--- config.mk ---
export PLATFORM = asap7
export DESIGN_NAME = tsu_queue_arb
export DESIGN_NICKNAME = d
export VERILOG_FILES = /design/src/rtl/tsu_pkg.sv /design/src/rtl/tsu_queue_arb.sv
export SDC_FILE = /design/constraint.sdc
export NUM_CORES = 1
export LEC_CHECK = 0
export ABC_AREA = 0
export BUFFER_PORTS_ARGS = -buffer_cell BUFx2_ASAP7_75t_R
export CAP_MARGIN = 40
export CELL_PAD_IN_SITES_DETAIL_PLACEMENT = 0
export CELL_PAD_IN_SITES_GLOBAL_PLACEMENT = 2
export CORE_ASPECT_RATIO = 0.5
export CORE_MARGIN = 1
export CORE_UTILIZATION = 28
export CORNER = BC
export CTS_CLUSTER_DIAMETER = 10
export DETAILED_ROUTE_END_ITERATION = 10
export GPL_ROUTABILITY_DRIVEN = 0
export PLACE_DENSITY_LB_ADDON = 0.1
export SYNTH_ARGS = -nofsm -noshare
export SYNTH_HDL_FRONTEND = slang
export SYNTH_SLANG_ARGS = --single-unit
--- constraint.sdc ---
# times in ps, capacitances in fF
create_clock -name q_rd_clk -period 210 [get_ports q_rd_clk]
set_clock_uncertainty 15 [all_clocks]
set_input_delay 10.5 -clock q_rd_clk [delete_from_list [all_inputs] [get_ports q_rd_clk]]
set_output_delay 10.5 -clock q_rd_clk [all_outputs]
set_load 0.5 [all_outputs]
--- src/rtl/tsu_pkg.sv ---
// Shared definitions for the TSU timestamp queue path.
//   tsu_arb_state_e : queue-arbiter FSM states
//   SRC_RX / SRC_TX : record source tags carried on ts_src
//   TS_REC_W        : width of one timestamp record, shared with tsu
package tsu_pkg;

  typedef enum logic [1:0] {
    StIdle,
    StIssue,
    StWait,
    StHold
  } tsu_arb_state_e;

  localparam logic SRC_RX = 1'b0;
  localparam logic SRC_TX = 1'b1;

  localparam int unsigned TS_REC_W = 64;

endpackage

--- src/rtl/tsu_queue_arb.sv ---
// Round-robin arbiter and read sequencer draining the RX and TX tsu timestamp queues into a
// single valid/ready record stream.
//
// Parameters:
//   RD_LAT : cycles from q_rd_en to valid q_rd_data on a tsu queue (legal 1..4)
//   CNT_W  : width of the per-source grant counters (wrap silently)
// Ports:
//   q_rd_clk                  : single clock, shared with both tsu queue read ports
//   rst                       : synchronous active-high reset
//   rx_q_rd_stat/tx_q_rd_stat : queue fill counts, non-zero means a record is available
//   rx_q_rd_data/tx_q_rd_data : queue read data
//   rx_q_rd_en/tx_q_rd_en     : single-cycle read strobes (registered)
//   ts_valid/ts_ready         : output handshake
//   ts_data/ts_src            : captured record and its source (0 = RX, 1 = TX)
//   rx_grant_cnt/tx_grant_cnt : number of reads issued per source
module tsu_queue_arb
  import tsu_pkg::*;
#(
  parameter int unsigned RD_LAT = 1,
  parameter int unsigned CNT_W  = 16
) (
  input  logic                q_rd_clk,
  input  logic                rst,
  input  logic [7:0]          rx_q_rd_stat,
  input  logic [TS_REC_W-1:0] rx_q_rd_data,
  output logic                rx_q_rd_en,
  input  logic [7:0]          tx_q_rd_stat,
  input  logic [TS_REC_W-1:0] tx_q_rd_data,
  output logic                tx_q_rd_en,
  output logic                ts_valid,
  input  logic                ts_ready,
  output logic [TS_REC_W-1:0] ts_data,
  output logic                ts_src,
  output logic [CNT_W-1:0]    rx_grant_cnt,
  output logic [CNT_W-1:0]    tx_grant_cnt
);

  // Latency counter start value; a 2-bit counter covers RD_LAT up to 4.
  localparam logic [1:0] LatInit = 2'(RD_LAT - 1);

  tsu_arb_state_e      state_q, state_d;
  logic                sel_q, sel_d;
  logic                last_src_q, last_src_d;
  logic [1:0]          lat_q, lat_d;
  logic                rx_rd_en_q, rx_rd_en_d;
  logic                tx_rd_en_q, tx_rd_en_d;
  logic                ts_valid_q, ts_valid_d;
  logic [TS_REC_W-1:0] ts_data_q, ts_data_d;
  logic                ts_src_q, ts_src_d;
  logic [CNT_W-1:0]    rx_cnt_q, rx_cnt_d;
  logic [CNT_W-1:0]    tx_cnt_q, tx_cnt_d;

  logic req_rx;
  logic req_tx;
  logic grant_src;

  assign req_rx = (rx_q_rd_stat != 8'd0);
  assign req_tx = (tx_q_rd_stat != 8'd0);

  // On a tie the source that was not served last wins; otherwise the lone requester.
  always_comb begin
    grant_src = SRC_RX;
    if (req_rx && req_tx) begin
      grant_src = ~last_src_q;
    end else if (req_tx) begin
      grant_src = SRC_TX;
    end
  end

  always_comb begin
    state_d    = state_q;
    sel_d      = sel_q;
    last_src_d = last_src_q;
    lat_d      = lat_q;
    rx_rd_en_d = 1'b0;
    tx_rd_en_d = 1'b0;
    ts_valid_d = ts_valid_q;
    ts_data_d  = ts_data_q;
    ts_src_d   = ts_src_q;
    rx_cnt_d   = rx_cnt_q;
    tx_cnt_d   = tx_cnt_q;

    unique case (state_q)
      StIdle: begin
        if (req_rx || req_tx) begin
          sel_d   = grant_src;
          state_d = StIssue;
          // Strobe is registered, so it is high exactly for the ISSUE cycle.
          rx_rd_en_d = (grant_src == SRC_RX);
          tx_rd_en_d = (grant_src == SRC_TX);
        end
      end

      StIssue: begin
        if (sel_q == SRC_TX) begin
          tx_cnt_d = tx_cnt_q + CNT_W'(1);
        end else begin
          rx_cnt_d = rx_cnt_q + CNT_W'(1);
        end
        lat_d   = LatInit;
        state_d = StWait;
      end

      StWait: begin
        if (lat_q == 2'd0) begin
          ts_data_d  = (sel_q == SRC_TX) ? tx_q_rd_data : rx_q_rd_data;
          ts_src_d   = sel_q;
          last_src_d = sel_q;
          ts_valid_d = 1'b1;
          state_d    = StHold;
        end else begin
          lat_d = lat_q - 2'd1;
        end
      end

      StHold: begin
        if (ts_ready) begin
          ts_valid_d = 1'b0;
          state_d    = StIdle;
        end
      end

      default: begin
        state_d = StIdle;
      end
    endcase
  end

  always_ff @(posedge q_rd_clk) begin
    if (rst) begin
      state_q    <= StIdle;
      sel_q      <= SRC_RX;
      last_src_q <= SRC_TX;  // RX wins the first tie after reset
      lat_q      <= 2'd0;
      rx_rd_en_q <= 1'b0;
      tx_rd_en_q <= 1'b0;
      ts_valid_q <= 1'b0;
      ts_data_q  <= '0;
      ts_src_q   <= SRC_RX;
      rx_cnt_q   <= '0;
      tx_cnt_q   <= '0;
    end else begin
      state_q    <= state_d;
      sel_q      <= sel_d;
      last_src_q <= last_src_d;
      lat_q      <= lat_d;
      rx_rd_en_q <= rx_rd_en_d;
      tx_rd_en_q <= tx_rd_en_d;
      ts_valid_q <= ts_valid_d;
      ts_data_q  <= ts_data_d;
      ts_src_q   <= ts_src_d;
      rx_cnt_q   <= rx_cnt_d;
      tx_cnt_q   <= tx_cnt_d;
    end
  end

  assign rx_q_rd_en   = rx_rd_en_q;
  assign tx_q_rd_en   = tx_rd_en_q;
  assign ts_valid     = ts_valid_q;
  assign ts_data      = ts_data_q;
  assign ts_src       = ts_src_q;
  assign rx_grant_cnt = rx_cnt_q;
  assign tx_grant_cnt = tx_cnt_q;

endmodule

--- asap7_excerpts/config.mk ---
# From asap7/config.mk (excerpt)
# The design's config.mk overrides what is set with ?=.
export DONT_USE_CELLS          = *x1p*_ASAP7* *xp*_ASAP7*
export DONT_USE_CELLS          += SDF* ICG*
export IO_PLACER_H             ?= M4
export IO_PLACER_V             ?= M5
export MIN_ROUTING_LAYER       ?= M2
export MIN_CLK_ROUTING_LAYER   ?= M4
export MAX_ROUTING_LAYER       ?= M7
--- asap7_excerpts/tech.lef ---
# From asap7/lef/asap7_tech_1x_201209.lef (excerpt)
LAYER M2
  TYPE ROUTING ;
  DIRECTION HORIZONTAL ;
  WIDTH 0.018 ;
  PITCH 0.045 0.036 ;
END M2
LAYER M3
  TYPE ROUTING ;
  DIRECTION VERTICAL ;
  PITCH 0.036 ;
  WIDTH 0.018 ;
END M3
LAYER M4
  TYPE ROUTING ;
  DIRECTION HORIZONTAL ;
  PITCH 0.048 ;
  WIDTH 0.024 ;
END M4
LAYER M5
  TYPE ROUTING ;
  DIRECTION VERTICAL ;
  PITCH 0.048 ;
  WIDTH 0.024 ;
END M5
LAYER M6
  TYPE ROUTING ;
  DIRECTION HORIZONTAL ;
  PITCH 0.064 ;
  WIDTH 0.032 ;
END M6
LAYER M7
  TYPE ROUTING ;
  DIRECTION VERTICAL ;
  PITCH 0.064 ;
  WIDTH 0.032 ;
  TYPE ROUTING ;
  DIRECTION VERTICAL ;
END M7
# From asap7/lef/asap7sc7p5t_28_R_1x_220121a.lef (excerpt)
SITE asap7sc7p5t
  CLASS CORE ;
  SIZE 0.054 BY 0.270 ;
END asap7sc7p5t
--- asap7_excerpts/setRC.tcl ---
# From asap7/setRC.tcl (excerpt)
# kohm/um and fF/um, for estimates until the routed wires are extracted.
set_layer_rc -layer M2 -resistance 4.62311E-02 -capacitance 1.84542E-01
set_layer_rc -layer M3 -resistance 3.63251E-02 -capacitance 1.53955E-01
set_layer_rc -layer M4 -resistance 2.03083E-02 -capacitance 1.89434E-01
set_layer_rc -layer M5 -resistance 1.93005E-02 -capacitance 1.71593E-01
set_layer_rc -layer M6 -resistance 1.18619E-02 -capacitance 1.76146E-01
set_layer_rc -layer M7 -resistance 1.25311E-02 -capacitance 1.47030E-01
set_wire_rc -signal -resistance 3.23151E-02 -capacitance 1.73323E-01
set_wire_rc -clock -resistance 5.13971E-02 -capacitance 1.44549E-01
--- asap7_excerpts/cells.lib ---
/* An excerpt, not the whole library; the values are those that the flow read. It holds, for a
   selection of cell families, the type with the most instances after synthesis (run 1). It also
   covers part of the worst setup path after synthesis (run 1). Some of that path's arcs have their
   delay table, with only the index points near the path's slews and loads. Where several tables fit
   an arc's edges, the slowest sets its delay; tables that set no delay on this path are left out.
   Further tables are examples, with their first few index points only. All files have the units and
   conditions of the first. Other cells, attributes and tables are omitted. */
/* asap7/lib/NLDM/asap7sc7p5t_AO_RVT_FF_nldm_211120.lib.gz */
library (asap7sc7p5t_AO_RVT_FF_nldm_211120) {
  delay_model : table_lookup;
  capacitive_load_unit (1,ff);
  leakage_power_unit : "1pW";
  time_unit : "1ps";
  voltage_unit : "1V";
  input_threshold_pct_fall : 50;
  input_threshold_pct_rise : 50;
  nom_temperature : 0;
  nom_voltage : 0.77;
  output_threshold_pct_fall : 50;
  output_threshold_pct_rise : 50;
  slew_lower_threshold_pct_fall : 10;
  slew_lower_threshold_pct_rise : 10;
  slew_upper_threshold_pct_fall : 90;
  slew_upper_threshold_pct_rise : 90;
  operating_conditions (PVT_0P77V_0C) {
    process : 1;
    temperature : 0;
    voltage : 0.77;
  }
  cell (AO21x1_ASAP7_75t_R) {
    area : 0.08748;
    leakage_power () {
      value : 82.0151;
    }
    pin (Y) {
      direction : output;
      function : "(A1 * A2) + (B)";
    }
    pin (A1) {
      direction : input;
      capacitance : 0.620008;
    }
    pin (A2) {
      direction : input;
      capacitance : 0.634173;
    }
    pin (B) {
      direction : input;
      capacitance : 0.634463;
    }
  }
}
/* asap7/lib/NLDM/asap7sc7p5t_INVBUF_RVT_FF_nldm_220122.lib.gz */
library (asap7sc7p5t_INVBUF_RVT_FF_nldm_211120) {
  cell (INVx1_ASAP7_75t_R) {
    area : 0.04374;
    leakage_power () {
      value : 32.6162;
    }
    pin (Y) {
      direction : output;
      function : "!A";
    }
    pin (A) {
      direction : input;
      capacitance : 0.683716;
    }
  }
}
/* asap7/lib/NLDM/asap7sc7p5t_OA_RVT_FF_nldm_211120.lib.gz */
library (asap7sc7p5t_OA_RVT_FF_nldm_211120) {
  lu_table_template (delay_template_7x7_x1) {
    variable_1 : input_net_transition;
    variable_2 : total_output_net_capacitance;
  }
  cell (OA211x2_ASAP7_75t_R) {
    area : 0.11664;
    pin (Y) {
      direction : output;
      function : "(A1 * B * C) + (A2 * B * C)";
      timing () {
        related_pin : "B";
        timing_sense : positive_unate;
        timing_type : combinational;
        when : "(A1 * A2 * C)";
        cell_fall (delay_template_7x7_x1) {
          index_1 ("10, 20");
          index_2 ("1.44, 2.88");
          values ( \
            "27.1545, 30.0301", \
            "30.2822, 33.1619" \
          );
        }
      }
    }
    pin (A1) {
      direction : input;
      capacitance : 0.541166;
    }
    pin (A2) {
      direction : input;
      capacitance : 0.570419;
    }
    pin (B) {
      direction : input;
      capacitance : 0.437017;
    }
    pin (C) {
      direction : input;
      capacitance : 0.447261;
    }
  }
}
/* asap7/lib/NLDM/asap7sc7p5t_SIMPLE_RVT_FF_nldm_211120.lib.gz */
library (asap7sc7p5t_SIMPLE_RVT_FF_nldm_250407) {
  lu_table_template (delay_template_7x7) {
    variable_1 : input_net_transition;
    variable_2 : total_output_net_capacitance;
  }
  cell (OR2x6_ASAP7_75t_R) {
    area : 0.17496;
    pin (Y) {
      direction : output;
      function : "(A) + (B)";
      timing () {
        related_pin : "A";
        timing_sense : positive_unate;
        timing_type : combinational;
        cell_fall (delay_template_7x7) {
          index_1 ("10, 20, 40");
          index_2 ("2.88, 5.76");
          values ( \
            "19.5916, 21.6089", \
            "22.7195, 24.7226", \
            "27.9957, 30.0541" \
          );
        }
      }
    }
    pin (A) {
      direction : input;
      capacitance : 1.11296;
    }
    pin (B) {
      direction : input;
      capacitance : 1.10821;
    }
  }
  cell (OR4x1_ASAP7_75t_R) {
    area : 0.10206;
    pin (Y) {
      direction : output;
      function : "(A) + (B) + (C) + (D)";
      timing () {
        related_pin : "C";
        timing_sense : positive_unate;
        timing_type : combinational;
        cell_fall (delay_template_7x7) {
          index_1 ("20, 40");
          index_2 ("0.72, 1.44, 2.88");
          values ( \
            "27.6714, 30.5369, 35.2469", \
            "30.6466, 33.6204, 38.3894" \
          );
        }
      }
    }
    pin (A) {
      direction : input;
      capacitance : 0.65693;
    }
    pin (B) {
      direction : input;
      capacitance : 0.613645;
    }
    pin (C) {
      direction : input;
      capacitance : 0.612334;
    }
    pin (D) {
      direction : input;
      capacitance : 0.630443;
    }
  }
  cell (OR4x2_ASAP7_75t_R) {
    area : 0.11664;
    pin (Y) {
      direction : output;
      function : "(A) + (B) + (C) + (D)";
      timing () {
        related_pin : "D";
        timing_sense : positive_unate;
        timing_type : combinational;
        cell_fall (delay_template_7x7) {
          index_1 ("10, 20");
          index_2 ("2.88, 5.76");
          values ( \
            "35.6892, 40.9294", \
            "37.1541, 42.398" \
          );
        }
      }
    }
    pin (A) {
      direction : input;
      capacitance : 0.656953;
    }
    pin (B) {
      direction : input;
      capacitance : 0.61397;
    }
    pin (C) {
      direction : input;
      capacitance : 0.611683;
    }
    pin (D) {
      direction : input;
      capacitance : 0.629715;
    }
  }
}
/* asap7/lib/NLDM/asap7sc7p5t_SEQ_RVT_FF_nldm_220123.lib */
library (asap7sc7p5t_SEQ_RVT_FF_nldm_220123) {
  lu_table_template (delay_template_7x7) {
    variable_1 : input_net_transition;
    variable_2 : total_output_net_capacitance;
  }
  power_lut_template (passive_power_template_7x1) {
    variable_1 : input_transition_time;
  }
  cell (DFFHQNx1_ASAP7_75t_R) {
    area : 0.2916;
    leakage_power () {
      value : 150.698;
    }
    pin (QN) {
      direction : output;
      function : "IQN";
      timing () {
        related_pin : "CLK";
        timing_sense : non_unate;
        timing_type : rising_edge;
        cell_fall (delay_template_7x7) {
          index_1 ("5, 10");
          index_2 ("2.88, 5.76, 11.52");
          values ( \
            "41.5655, 50.4255, 65.2031", \
            "43.095, 51.954, 66.7169" \
          );
        }
      }
    }
    pin (CLK) {
      direction : input;
      capacitance : 0.52201;
      internal_power () {
        when : "(!D * !QN)";
        fall_power (passive_power_template_7x1) {
          index_1 ("5, 10");
          values ( \
            "0.729938, 0.724046" \
          );
        }
      }
    }
    pin (D) {
      direction : input;
      capacitance : 0.62135;
    }
    ff (IQN,IQNN) {
      clocked_on : "CLK";
      next_state : "!D";
    }
  }
}
# Word-level counts from Yosys, hierarchy flattened

Index checks and enable logic that the tools add are counted.

$add $sub $neg: 3
$mul: 0
Div/mod/pow operators: 0
$lt $le $gt $ge: 0
Eq/ne operators: 7
Shift operators: 0
Multiplexer cells: 12
Bitwise operators: 5
Reductions and logical operators: 16

Operator list:

| kind                    | count |
|---|---|
| $mux W64                | 1 |
| $add A16 B1 Y16 const B | 2 |
| $reduce_bool A8 Y1      | 2 |
| $reduce_and A2 Y1       | 5 |
| $mux W2                 | 4 |
| $ne A2 B2 Y1 const B    | 4 |
| $pmux W2 S4             | 1 |
| $reduce_and A3 Y1       | 2 |
| $not A1 Y1              | 5 |
| $eq A2 B2 Y1 const B    | 2 |
| $logic_not A2 Y1        | 2 |
| $mux W1                 | 4 |
| $pmux W2 S2             | 1 |
| $reduce_bool A2 Y1      | 2 |
| $reduce_or A3 Y1        | 1 |
| $eq A2 B1 Y1 const B    | 1 |
| $pmux W1 S2             | 1 |
| $sub A2 B1 Y2 const B   | 1 |
| $logic_and A1 B1 Y1     | 1 |
| $logic_or A1 B1 Y1      | 1 |

Register bits after elaboration: 106
Bits in latches: 0
RAM bits: 0
ROM bits: 0
Bits of input ports: 147
Output and inout bits: 100
Logic and storage cells: 54
Memories kept: 0

# Logic depth before layout (Yosys ltp)

Gate-level depths: netlist (run 1).

Depth in word-level cells: 4
Depth in mapped cells: 6
Depth with buffers taken out: 4

# Worst setup path before layout (run 1)

Ideal clock, no wire load.

Path kind: register to register
From: register state_q[0]
To: register rx_cnt_q[13] (netlist: rx_grant_cnt[13])
Setup time: 10.1 ps
Arrival: 171.9 ps
Required time: 184.9 ps
Setup slack: 13.0 ps
Stages on the path, launching flop included: 5
Path buffers: 0
Period minus slack after synthesis: 197.0 ps
Path through: DFFHQNx1 OR2x6 OR4x2 OR4x1 OA211x2

Cells in the longest elaborated chain, start to end: 2

Ends and longest elaborated chain:

| element                            | RTL line             | source |
|---|---|---|
| start: declaration                 | tsu_queue_arb.sv:41  | `tsu_arb_state_e state_q, state_d;` |
| start signal: assignment           | tsu_queue_arb.sv:131 | `state_q <= StIdle;` |
| start signal: assignment           | tsu_queue_arb.sv:143 | `state_q <= state_d;` |
| $eq A2 B1 Y1                       | tsu_queue_arb.sv:83  | `unique case (state_q)` |
| $reduce_and A2 Y1 (no source line) | -                    |  |
| end signal: assignment             | tsu_queue_arb.sv:152 | `rx_cnt_q <= rx_cnt_d;` |
| end: declaration                   | tsu_queue_arb.sv:50  | `logic [CNT_W-1:0] rx_cnt_q, rx_cnt_d;` |

No other way between the ends.
A chain may end at the register's enable or synchronous reset.

# Worst setup path in the final report (run 1)

From: register sel_q
To: register ts_data_q[13] (netlist: ts_data[13])

Cells in the longest elaborated chain, start to end: 1

Ends and longest elaborated chain:

| element                  | RTL line             | source |
|---|---|---|
| start: declaration       | tsu_queue_arb.sv:42  | `logic sel_q, sel_d;` |
| start signal: assignment | tsu_queue_arb.sv:144 | `sel_q <= sel_d;` |
| $mux W64                 | tsu_queue_arb.sv:106 | `ts_data_d = (sel_q == SRC_TX) ? tx_q_rd_data : rx_q_rd_data;` |
| end signal: assignment   | tsu_queue_arb.sv:150 | `ts_data_q <= ts_data_d;` |
| end: declaration         | tsu_queue_arb.sv:48  | `logic [TS_REC_W-1:0] ts_data_q, ts_data_d;` |

No other way between the ends.

# Cells and area after synthesis (run 1), for the excerpt's cell types

Cells by type:

| cell type        | count | total area (um^2) |
|---|---|---|
| INVx1            | 109   | 4.768 |
| DFFHQNx1         | 106   | 30.910 |
| AO21x1           | 73    | 6.386 |
| OA211x2          | 72    | 8.398 |
| OR4x1            | 20    | 2.041 |
| OR2x6            | 1     | 0.175 |
| OR4x2            | 1     | 0.117 |
| other types (23) | 286   | 26.521 |
| all cells        | 668   | 79.315 |

# Worst setup path after synthesis (run 1), arc by arc

Ideal clock, no wire load.

Path kind: register to register
Clock arrival at the launching flip-flop: 0.0 ps

Arcs:

| cell type | arc       | edges        | slew at the input (ps) | output load (fF) | cell delay (ps) | output arrival (ps) |
|---|---|---|---|---|---|---|
| DFFHQNx1  | CLK -> QN | rise -> fall | 0.0                    | 5.21             | 47.2            | 47.2 |
| OR2x6     | A -> Y    | fall -> fall | 35.6                   | 4.39             | 27.9            | 75.1 |
| OR4x2     | D -> Y    | fall -> fall | 10.2                   | 4.92             | 39.4            | 114.5 |
| OR4x1     | C -> Y    | fall -> fall | 21.2                   | 1.43             | 30.7            | 145.2 |
| OA211x2   | B -> Y    | fall -> fall | 13.7                   | 0.62             | 26.7            | 171.9 |

Arrival: 171.9 ps
Required time: 184.9 ps
Setup slack: 13.0 ps

==> flow_metrics.tcl, run 1 <==
set metrics [dict create \
    status "complete, but fails checks" \
    violations "setup timing" \
    report.final.slew_viol_count 0 \
    synth_top_area_cell "DFFHQNx1" \
    grt_max_degree 58 \
    drt-m2-wl_um 843 \
    cp_max_fo 40 \
    vias 7526 \
    drc_errors 0 \
    cts_made_buffers 9 \
    n_antenna_cell 0 \
    ant_nets 0 \
    cts_tree "done" \
    final_common_cell "BUFx2" \
    drive_gt1_share_pct 59.6 \
    setup_viol 13 \
    route.m4.wl_um 133 \
    p_leak_nw 77.2 \
    rsz0062_at_grt "false" \
    synth_area_leaders "DFFHQNx1 (39%), OA211x2 (11%), AO21x1 (8.1%), AND2x2 (7.7%), NAND2x1 (7.7%)" \
    dpl.hpwl_um 1650 \
    grt_pass1_vias 7657 \
    slew_headroom_pct 64.5 \
    reg2reg_depth 5 \
    drt_iter0_markers 155 \
    layout_common_cells "BUFx2 (451), INVx1 (107), DFFHQNx1 (106)" \
    grtUsageTotal_pct 7.61 \
    hold_viol 0 \
    io_buffers 246 \
    routed.top_layer "M5" \
    hold_depth 5 \
    synth_warnings 1 \
    ctsHtreeMaxLevel 3 \
    cap_violations 0 \
    avgRoutedWirePerCell_um 1.83 \
    clkLatencyLatePin_ps 44 \
    crit_path_start_kind "flop" \
    critPathCaptureType "flop" \
    min_period_over_period_pct 102 \
    synth_cell_type_count 30 \
    die_w_um 25.8 \
    placementRows 43 \
    worstMarginPinSlew_ps 114 \
    period_minus_slack_ps 214 \
    finalWirelength_um 2220 \
    ir_drop_mv 5.93 \
    syn_area_um2 79.3 \
    fp.dieH_um 13.9 \
    synth_top_area_share_pct 39.0 \
    synth-seq-cells 106 \
    root_buffer "BUFx8" \
    dp_slack_ps 11.8 \
    grt_overflow 0 \
    clk_pin_slew_worst_paths_ps 15 \
    clockBufferDepth 2 \
    die_area_um2 359 \
    start_util_pct 28.8 \
    vias_per_cell 6.21 \
    syn-instance-count 668 \
    wl_m3_um 1050 \
    layout_setup_ws_ps -3.53 \
    core-area_um2 276 \
    final_nets 1268 \
    post_synth.cell_area_avg_um2 0.119 \
    io_pins 247 \
    powerDensity_mw_per_mm2 17200 \
    critPathKind "flop to flop" \
    grt_first_pass_wirelength_um 3530 \
    max_freq_mhz 4680 \
    hold_path_class "input port to flop" \
    synthToLayoutAreaGrowth_pct 48.0 \
    required_ps 237 \
    hold_slack_ps 2.67 \
    yosysSeqAreaShare_pct 39.0 \
    arrival_ps 241 \
    numClockSinks 106 \
    drt-pass1-iter-count 4 \
    synth_nets 815 \
]
==> cell type report <==
| class | instances | area, um^2 |
|---|---|---|
| clock buffers | 11 | 1.72 |
| clock inverters | 4 | 0.350 |
| repair buffers | 485 | 36.8 |
| fillers | 1547 | 158 |
| inverters | 110 | 4.86 |
| well taps | 86 | 2.51 |
| flip-flops and latches | 106 | 30.9 |
| multi-input cells | 409 | 40.2 |
==> cells by family after synthesis <==
kind of cell | synth area share, %
buffers and inverters | 10.3
AO/OA/AOI/OAI | 23.2
flip-flops | 39.0
XOR/XNOR | 0.607
AND/OR/NAND/NOR | 26.9
==> metrics by stage <==
step	setup TNS (ps)	power, mW	utilization, %	area [um^2]	std cells
2_1_floorplan	0	1.27	-	79.3	668
3_3_place_gp	0	1.45	36.4	101	993
5_1_grt	0	2.10	42.5	117	1211
4_1_cts	0	2.04	42.5	117	1211
3_5_place_dp	0	1.45	36.4	101	993
6_report	-26.1	2.02	42.5	117	1211
==> per-layer routing <==
layer,global-route usage (%),vias to the layer above
M1,-,3115
M2,15.3,3835
M3,15.6,359
M4,2.73,217
M5,3.67,0
M6,0,0
M7,0,-
==> cell usage after synthesis, drive strengths merged <==
cell and number:
INV 110, DFFHQN 106, AO21 73, OA211 72, NAND2 71, AND2 70, BUF 43, OR4 21
AND3 20, OR3 17, NOR2 13, OAI21 10, OR2 9, OA21 8, NOR3 4, AND4 3
AOI211 3, AOI21 3, OR5 3, XNOR2 3, AND5 2, AO31 2, AO22 1, OA22 1
==> power breakdown <==
part           switching [mW]  internal, mW  leakage [nW]
registers              0.0459         0.865          17.3
logic                   0.236         0.381          58.1
clock network           0.275         0.219          1.72
total                   0.557          1.47          77.2
==> critical path, stage by stage (launching register included) <==
cell and delay (ps):
DFFHQNx1 51, BUFx3 31, AND2x2 35, AO21x1 16
BUFx2 13, OA211x2 21
==> final timing paths <==
path                                      start                       endpoint  slack [ps]
setup reg to reg             sel_q$_SDFFE_PP0P_       ts_data[13]$_SDFFE_PP0P_          -4
hold / removal                              rst  tx_grant_cnt[15]$_SDFFE_PP0P_           3
setup / recovery             sel_q$_SDFFE_PP0P_       ts_data[13]$_SDFFE_PP0P_          -4
hold reg to reg   rx_grant_cnt[10]$_SDFFE_PP0P_  rx_grant_cnt[10]$_SDFFE_PP0P_          27
==> sequential cells by signal, summed over array words and instances, names as in the netlist <==
signal,flops
tx_grant_cnt,16
last_src_q,1
state_q,2
ts_valid,1
ts_src,1
rx_q_rd_en,1
rx_grant_cnt,16
ts_data,64
tx_q_rd_en,1
lat_q,2
sel_q,1
==> repair_timing <==
action	4_1_cts	5_1_grt
hold buffers	203	0
endpoints found under the hold margin	76	0
resized for setup	0	0
setup buffers	0	0
endpoints found under the setup margin	0	0
(Power assumes the default switching activity.)
==> run 2, diff against run 1 <==
- CORE_UTILIZATION: 28 -> 27
- clock period: 210 -> 185 ps (I/O delays scaled with it)
==> flow_metrics.tcl, run 2 (synthesis results as in run 1) <==
set metrics [dict create \
    critPathKind "flop to flop" \
    final_common_cell "BUFx2" \
    finalWirelength_um 2340 \
    io_buffers 246 \
    max_freq_mhz 5210 \
    die_area_um2 370 \
    switching_power_uw 653 \
    wl_m3_um 1120 \
    violations "setup timing" \
    n_antenna_cell 0 \
    ant_nets 0 \
    hold_viol 0 \
    crit_path_start_kind "flop" \
    p_int_mw 1.82 \
    route.m4.wl_um 128 \
    pwr-share-comb_pct 30.4 \
    drc_errors 0 \
    layout_setup_ws_ps -6.78 \
    p_leak_nw 86.1 \
    vias 7641 \
    fillers 1546 \
    clkLatencyLatePin_ps 44 \
    fp.dieH_um 14.1 \
    io_pins 247 \
    numClockSinks 106 \
    period_minus_slack_ps 192 \
    grt_overflow 0 \
    clockBufferDepth 2 \
    final_nets 1305 \
    required_ps 207 \
    cp_max_fo 8 \
    arrival_ps 214 \
    clk_pin_slew_worst_paths_ps 15 \
    dpl.hpwl_um 1650 \
    ctsHtreeMaxLevel 3 \
    report.final.slew_viol_count 0 \
    drt-pass1-iter-count 3 \
    placementRows 44 \
    slew_headroom_pct 71.3 \
    layout_common_cells "BUFx2 (454), INVx1 (107), DFFHQNx1 (104)" \
    grt_pass1_vias 7929 \
    rsz0062_at_grt "true" \
    hold_path_class "input port to flop" \
    multi_input_area_um2 41.5 \
    avgRoutedWirePerCell_um 1.87 \
    grtUsageTotal_pct 7.64 \
    swShare_pct 26.4 \
    largest_reg_flops 64 \
    vias_per_cell 6.11 \
    cap_violations 0 \
    tns_ps -300 \
    min_period_over_period_pct 104 \
    cts_made_buffers 9 \
    drive_gt1_share_pct 62.8 \
    placed_area_um2 102 \
    drt-m2-wl_um 885 \
    final_area_um2 124 \
    regArea_um2 30.9 \
    synthToLayoutAreaGrowth_pct 56.3 \
    clkPwrFrac_pct 27.5 \
    die_w_um 26.2 \
    worstMarginPinSlew_ps 92.0 \
    drt_iter0_markers 77 \
    cts_tree "done" \
    setup_viol 69 \
    core-area_um2 287 \
    seqPwrFrac_pct 42.1 \
    powerDensity_mw_per_mm2 20000 \
    ir_drop_mv 6.21 \
    start_util_pct 27.6 \
    critPathCaptureType "flop" \
    status "complete, but fails checks" \
    grt_first_pass_wirelength_um 3610 \
    root_buffer "BUFx8" \
    hold_slack_ps 0.731 \
    grt_max_degree 50 \
]
[run 2: changes by cell type in the layout (fill, tap and decap cells not counted), sizes merged]
| cell | before | now |
|---|---|---|
| BUF | 496 | 536 |
| INV | 114 | 112 |
[run 2: final timing paths]
path         cells past startpoint  slack [ps]                            end                           from
max                              6          -7       ts_data[33]$_SDFFE_PP0P_        state_q[0]$_SDFFE_PP0P_
min                              5         0.7   rx_grant_cnt[8]$_SDFFE_PP0P_                            rst
max reg2reg                      6          -7       ts_data[33]$_SDFFE_PP0P_        state_q[0]$_SDFFE_PP0P_
min reg2reg                      1          29  rx_grant_cnt[10]$_SDFFE_PP0P_  rx_grant_cnt[10]$_SDFFE_PP0P_
[run 2: power by group through the flow]
stage / sequential (mW) / combinational [mW] / clock, mW
after floorplan: 1.06 / 0.394 / 0
after global routing: 1.04 / 0.792 / 0.723
after CTS: 1.03 / 0.726 / 0.700
after global placement: 1.06 / 0.589 / 0
after detailed placement: 1.06 / 0.589 / 0
final: 1.04 / 0.752 / 0.681
[run 2: final cells by class]
class,count,share of cell area (%)
Clock inverter,2,0.118
Clock buffer,14,2.09
Multi-Input combinational cell,409,33.5
Tap cell,88,2.07
Sequential cell,106,25.0
Inverter,110,3.92
Timing Repair Buffer,522,33.4
[run 2: repair_timing]
item | 4_1_cts | 5_1_grt
cloned | 4 | 4
setup endpoints to repair | 77 | 79
pin swaps | 4 | 11
hold endpoints to repair | 98 | 0
setup buffers | 4 | 2
gates resized for setup | 15 | 26
hold buffers | 207 | 0
[run 2: critical path, stage by stage, from the launching register on]
cell and delay (ps):
DFFHQNx2 49, INVx2 8, OR4x2 35, BUFx12f 18, BUFx12f 19, NAND2x1 9
OA211x2 20
[run 2: metal layers]
layer | share of wire (%) | GRT usage (%) | up-vias
M7 | 0 | 0 | -
M6 | 0 | 0 | 0
M5 | 8.9 | 3.53 | 0
M4 | 5.5 | 2.52 | 211
M3 | 48 | 16.3 | 370
M2 | 38 | 14.8 | 3871
M1 | - | - | 3189
[run 2: per-stage QoR]
stage / util, % / std cells / worst slack (ps) / power [mW]
2_1_floorplan: - / 668 / -4.65 / 1.45
3_3_place_gp: 35.5 / 1014 / -11.7 / 1.65
3_5_place_dp: 35.5 / 1014 / -12.4 / 1.65
4_1_cts: 42.4 / 1245 / -4.38 / 2.46
5_1_grt: 43.1 / 1251 / -13.5 / 2.56
6_report: 43.1 / 1251 / -6.78 / 2.47
==> run 3, diff against run 2 <==
- CELL_PAD_IN_SITES_DETAIL_PLACEMENT: 0 -> 1
- CELL_PAD_IN_SITES_GLOBAL_PLACEMENT: 2 -> 1
- CORE_UTILIZATION: 27 -> 28
- SETUP_SLACK_MARGIN: not set -> 20.0
==> flow_metrics.tcl, run 3 (synthesis results as in run 1) <==
set metrics [dict create \
    ctsHtreeMaxLevel 3 \
    hold_depth 5 \
    clkPwrFrac_pct 27.6 \
    seqPwrFrac_pct 41.9 \
    cp_max_fo 13 \
    violations "setup timing" \
    grt_util_m4_pct 2.72 \
    critPathKind "flop to flop" \
    hold_path_class "input port to flop" \
    root_buffer "BUFx8" \
    grt-busiest-layer "M3" \
    finalWirelength_um 2470 \
    drt-pass1-iter-count 3 \
    dpl.hpwl_um 1720 \
    die_area_um2 359 \
    critPathCaptureType "flop" \
    crit_path_start_kind "flop" \
    setup_viol 20 \
    grtUsageTotal_pct 8.39 \
    rsz0062_at_grt "true" \
    placementRows 43 \
    switching_power_uw 684 \
    powerDensity_mw_per_mm2 19800 \
    swShare_pct 27.7 \
    fillers 1993 \
    pwr-share-comb_pct 30.5 \
    drive_gt1_share_pct 62.6 \
    post-route-util_pct 45.2 \
    fp.dieH_um 13.9 \
    report.final.slew_viol_count 0 \
    io_pins 247 \
    die_w_um 25.8 \
    vias_per_cell 6.21 \
    min_to "ts_data[13]$_SDFFE_PP0P_" \
    max_stage_delay_ps 50 \
    n_antenna_cell 0 \
    grt_max_degree 38 \
    cap_violations 0 \
    slew_headroom_pct 75.3 \
    grtUsagem3_pct 18.1 \
    start_util_pct 28.8 \
    largest_reg_flops 64 \
    layout_setup_ws_ps -3.01 \
    clk_pin_slew_worst_paths_ps 20 \
    period_minus_slack_ps 188 \
    ant_nets 0 \
    r2r-start "state_q[0]$_SDFFE_PP0P_" \
    vias 7814 \
    path_cells "INVx2 > OR4x2 > BUFx6f > BUFx12f > NAND2x1 > OA211x2" \
    io_buffers 246 \
    avgRoutedWirePerCell_um 1.96 \
    status "complete, but fails checks" \
    drc_errors 0 \
    layout_common_cells "BUFx2 (450), INVx1 (106), DFFHQNx1 (104)" \
    grt_pass1_vias 8151 \
    hold_start "rx_q_rd_data[13]" \
    required_ps 206 \
    cts_tree "done" \
    hold_viol 0 \
    use_m2_pct 15.8 \
    dp_slack_ps -9.33 \
    grt_overflow 0 \
    numClockSinks 106 \
    grt_first_pass_wirelength_um 3840 \
    final_common_cell "BUFx2" \
    p_int_mw 1.79 \
    ir_drop_mv 7.87 \
    clkLatencyLatePin_ps 45 \
    core-area_um2 276 \
    p_leak_nw 87.9 \
    cts_made_buffers 9 \
    arrival_ps 209 \
    r2r_end "ts_data[42]$_SDFFE_PP0P_" \
    r2r_slack_ps -3 \
    tns_ps -24.7 \
    clockBufferDepth 2 \
    worstMarginPinSlew_ps 79.1 \
    min_period_over_period_pct 102 \
    cp_slowest_cell "DFFHQNx2" \
    reg2reg_depth 6 \
    drt_iter0_markers 155 \
    max_freq_mhz 5320 \
    synthToLayoutAreaGrowth_pct 57.3 \
    final_nets 1315 \
]
[run 3: changes by cell type in the layout (fill, tap and decap cells not counted), moves of 4 or more]
cell	change
BUFx6f	+7
BUFx3	+12
NAND2x1	+10
NAND2x2	-10
BUFx2	-4
[run 3: routing by layer]
layer	up-vias	wire [um]
M4	220	121
M1	3209	-
M3	355	1260
M7	-	0
M2	4030	886
M6	0	0
M5	0	208
[run 3: power by group through the flow]
stage | sequential [mW] | clock [mW] | combinational, mW
after floorplan | 1.06 | 0 | 0.400
after global placement | 1.07 | 0 | 0.605
after detailed placement | 1.07 | 0 | 0.609
after CTS | 1.04 | 0.692 | 0.734
after global routing | 1.04 | 0.723 | 0.790
final | 1.04 | 0.681 | 0.753
[run 3: worst max-delay path by stage]
stage | startpoint | endpoint | slack, ps | cells past startpoint
finish | state_q[0]$_SDFFE_PP0P_ | ts_data[42]$_SDFFE_PP0P_ | -3 | 6
global route | state_q[0]$_SDFFE_PP0P_ | ts_data[57]$_SDFFE_PP0P_ | -7 | 6
detailed placement | state_q[0]$_SDFFE_PP0P_ | ts_data[5]$_SDFFE_PP0P_ | -9 | 6
floorplan | lat_q[0]$_SDFFE_PP0P_ | ts_data[25]$_SDFFE_PP0P_ | -5 | 6
global placement | state_q[0]$_SDFFE_PP0P_ | ts_data[3]$_SDFFE_PP0P_ | -7 | 6
CTS | state_q[0]$_SDFFE_PP0P_ | ts_data[17]$_SDFFE_PP0P_ | -2 | 6
[run 3: final cells by class]
type	count	area, um^2	share of cell area, %
repair buffers	532	42.5	34.0
multi-input cells	409	41.0	32.9
flip-flops and latches	106	30.9	24.8
inverters	110	4.88	3.92
well taps	86	2.51	2.01
clock buffers	12	2.25	1.80
clock inverters	4	0.671	0.538
[run 3: worst max-delay path, delay by kind of cell (launching register included)]
kind                   cells  cell delay (ps)
AOI/OAI and AO/OA          1               20
buffers and inverters      3               47
DFF                        1               50
and+or+nand+nor            2               41
[run 3: repair_timing]
item,4_1_cts,5_1_grt
setup endpoints to repair,93,97
hold buffers,204,0
cloned,0,1
resized for setup,20,19
pin swaps,14,13
setup buffers,12,8
hold endpoints to repair,79,0
[run 3: through the flow]
step	total power [mW]	cells	hold WS [ps]	cell area, um^2
final	2.47	1259	3.32	125
after global routing	2.55	1259	0.655	125
after CTS	2.46	1250	1.66	123
after detailed placement	1.68	1018	23.1	103
after global placement	1.67	1018	23.3	103
after floorplan	1.46	668	-2.15	80.2
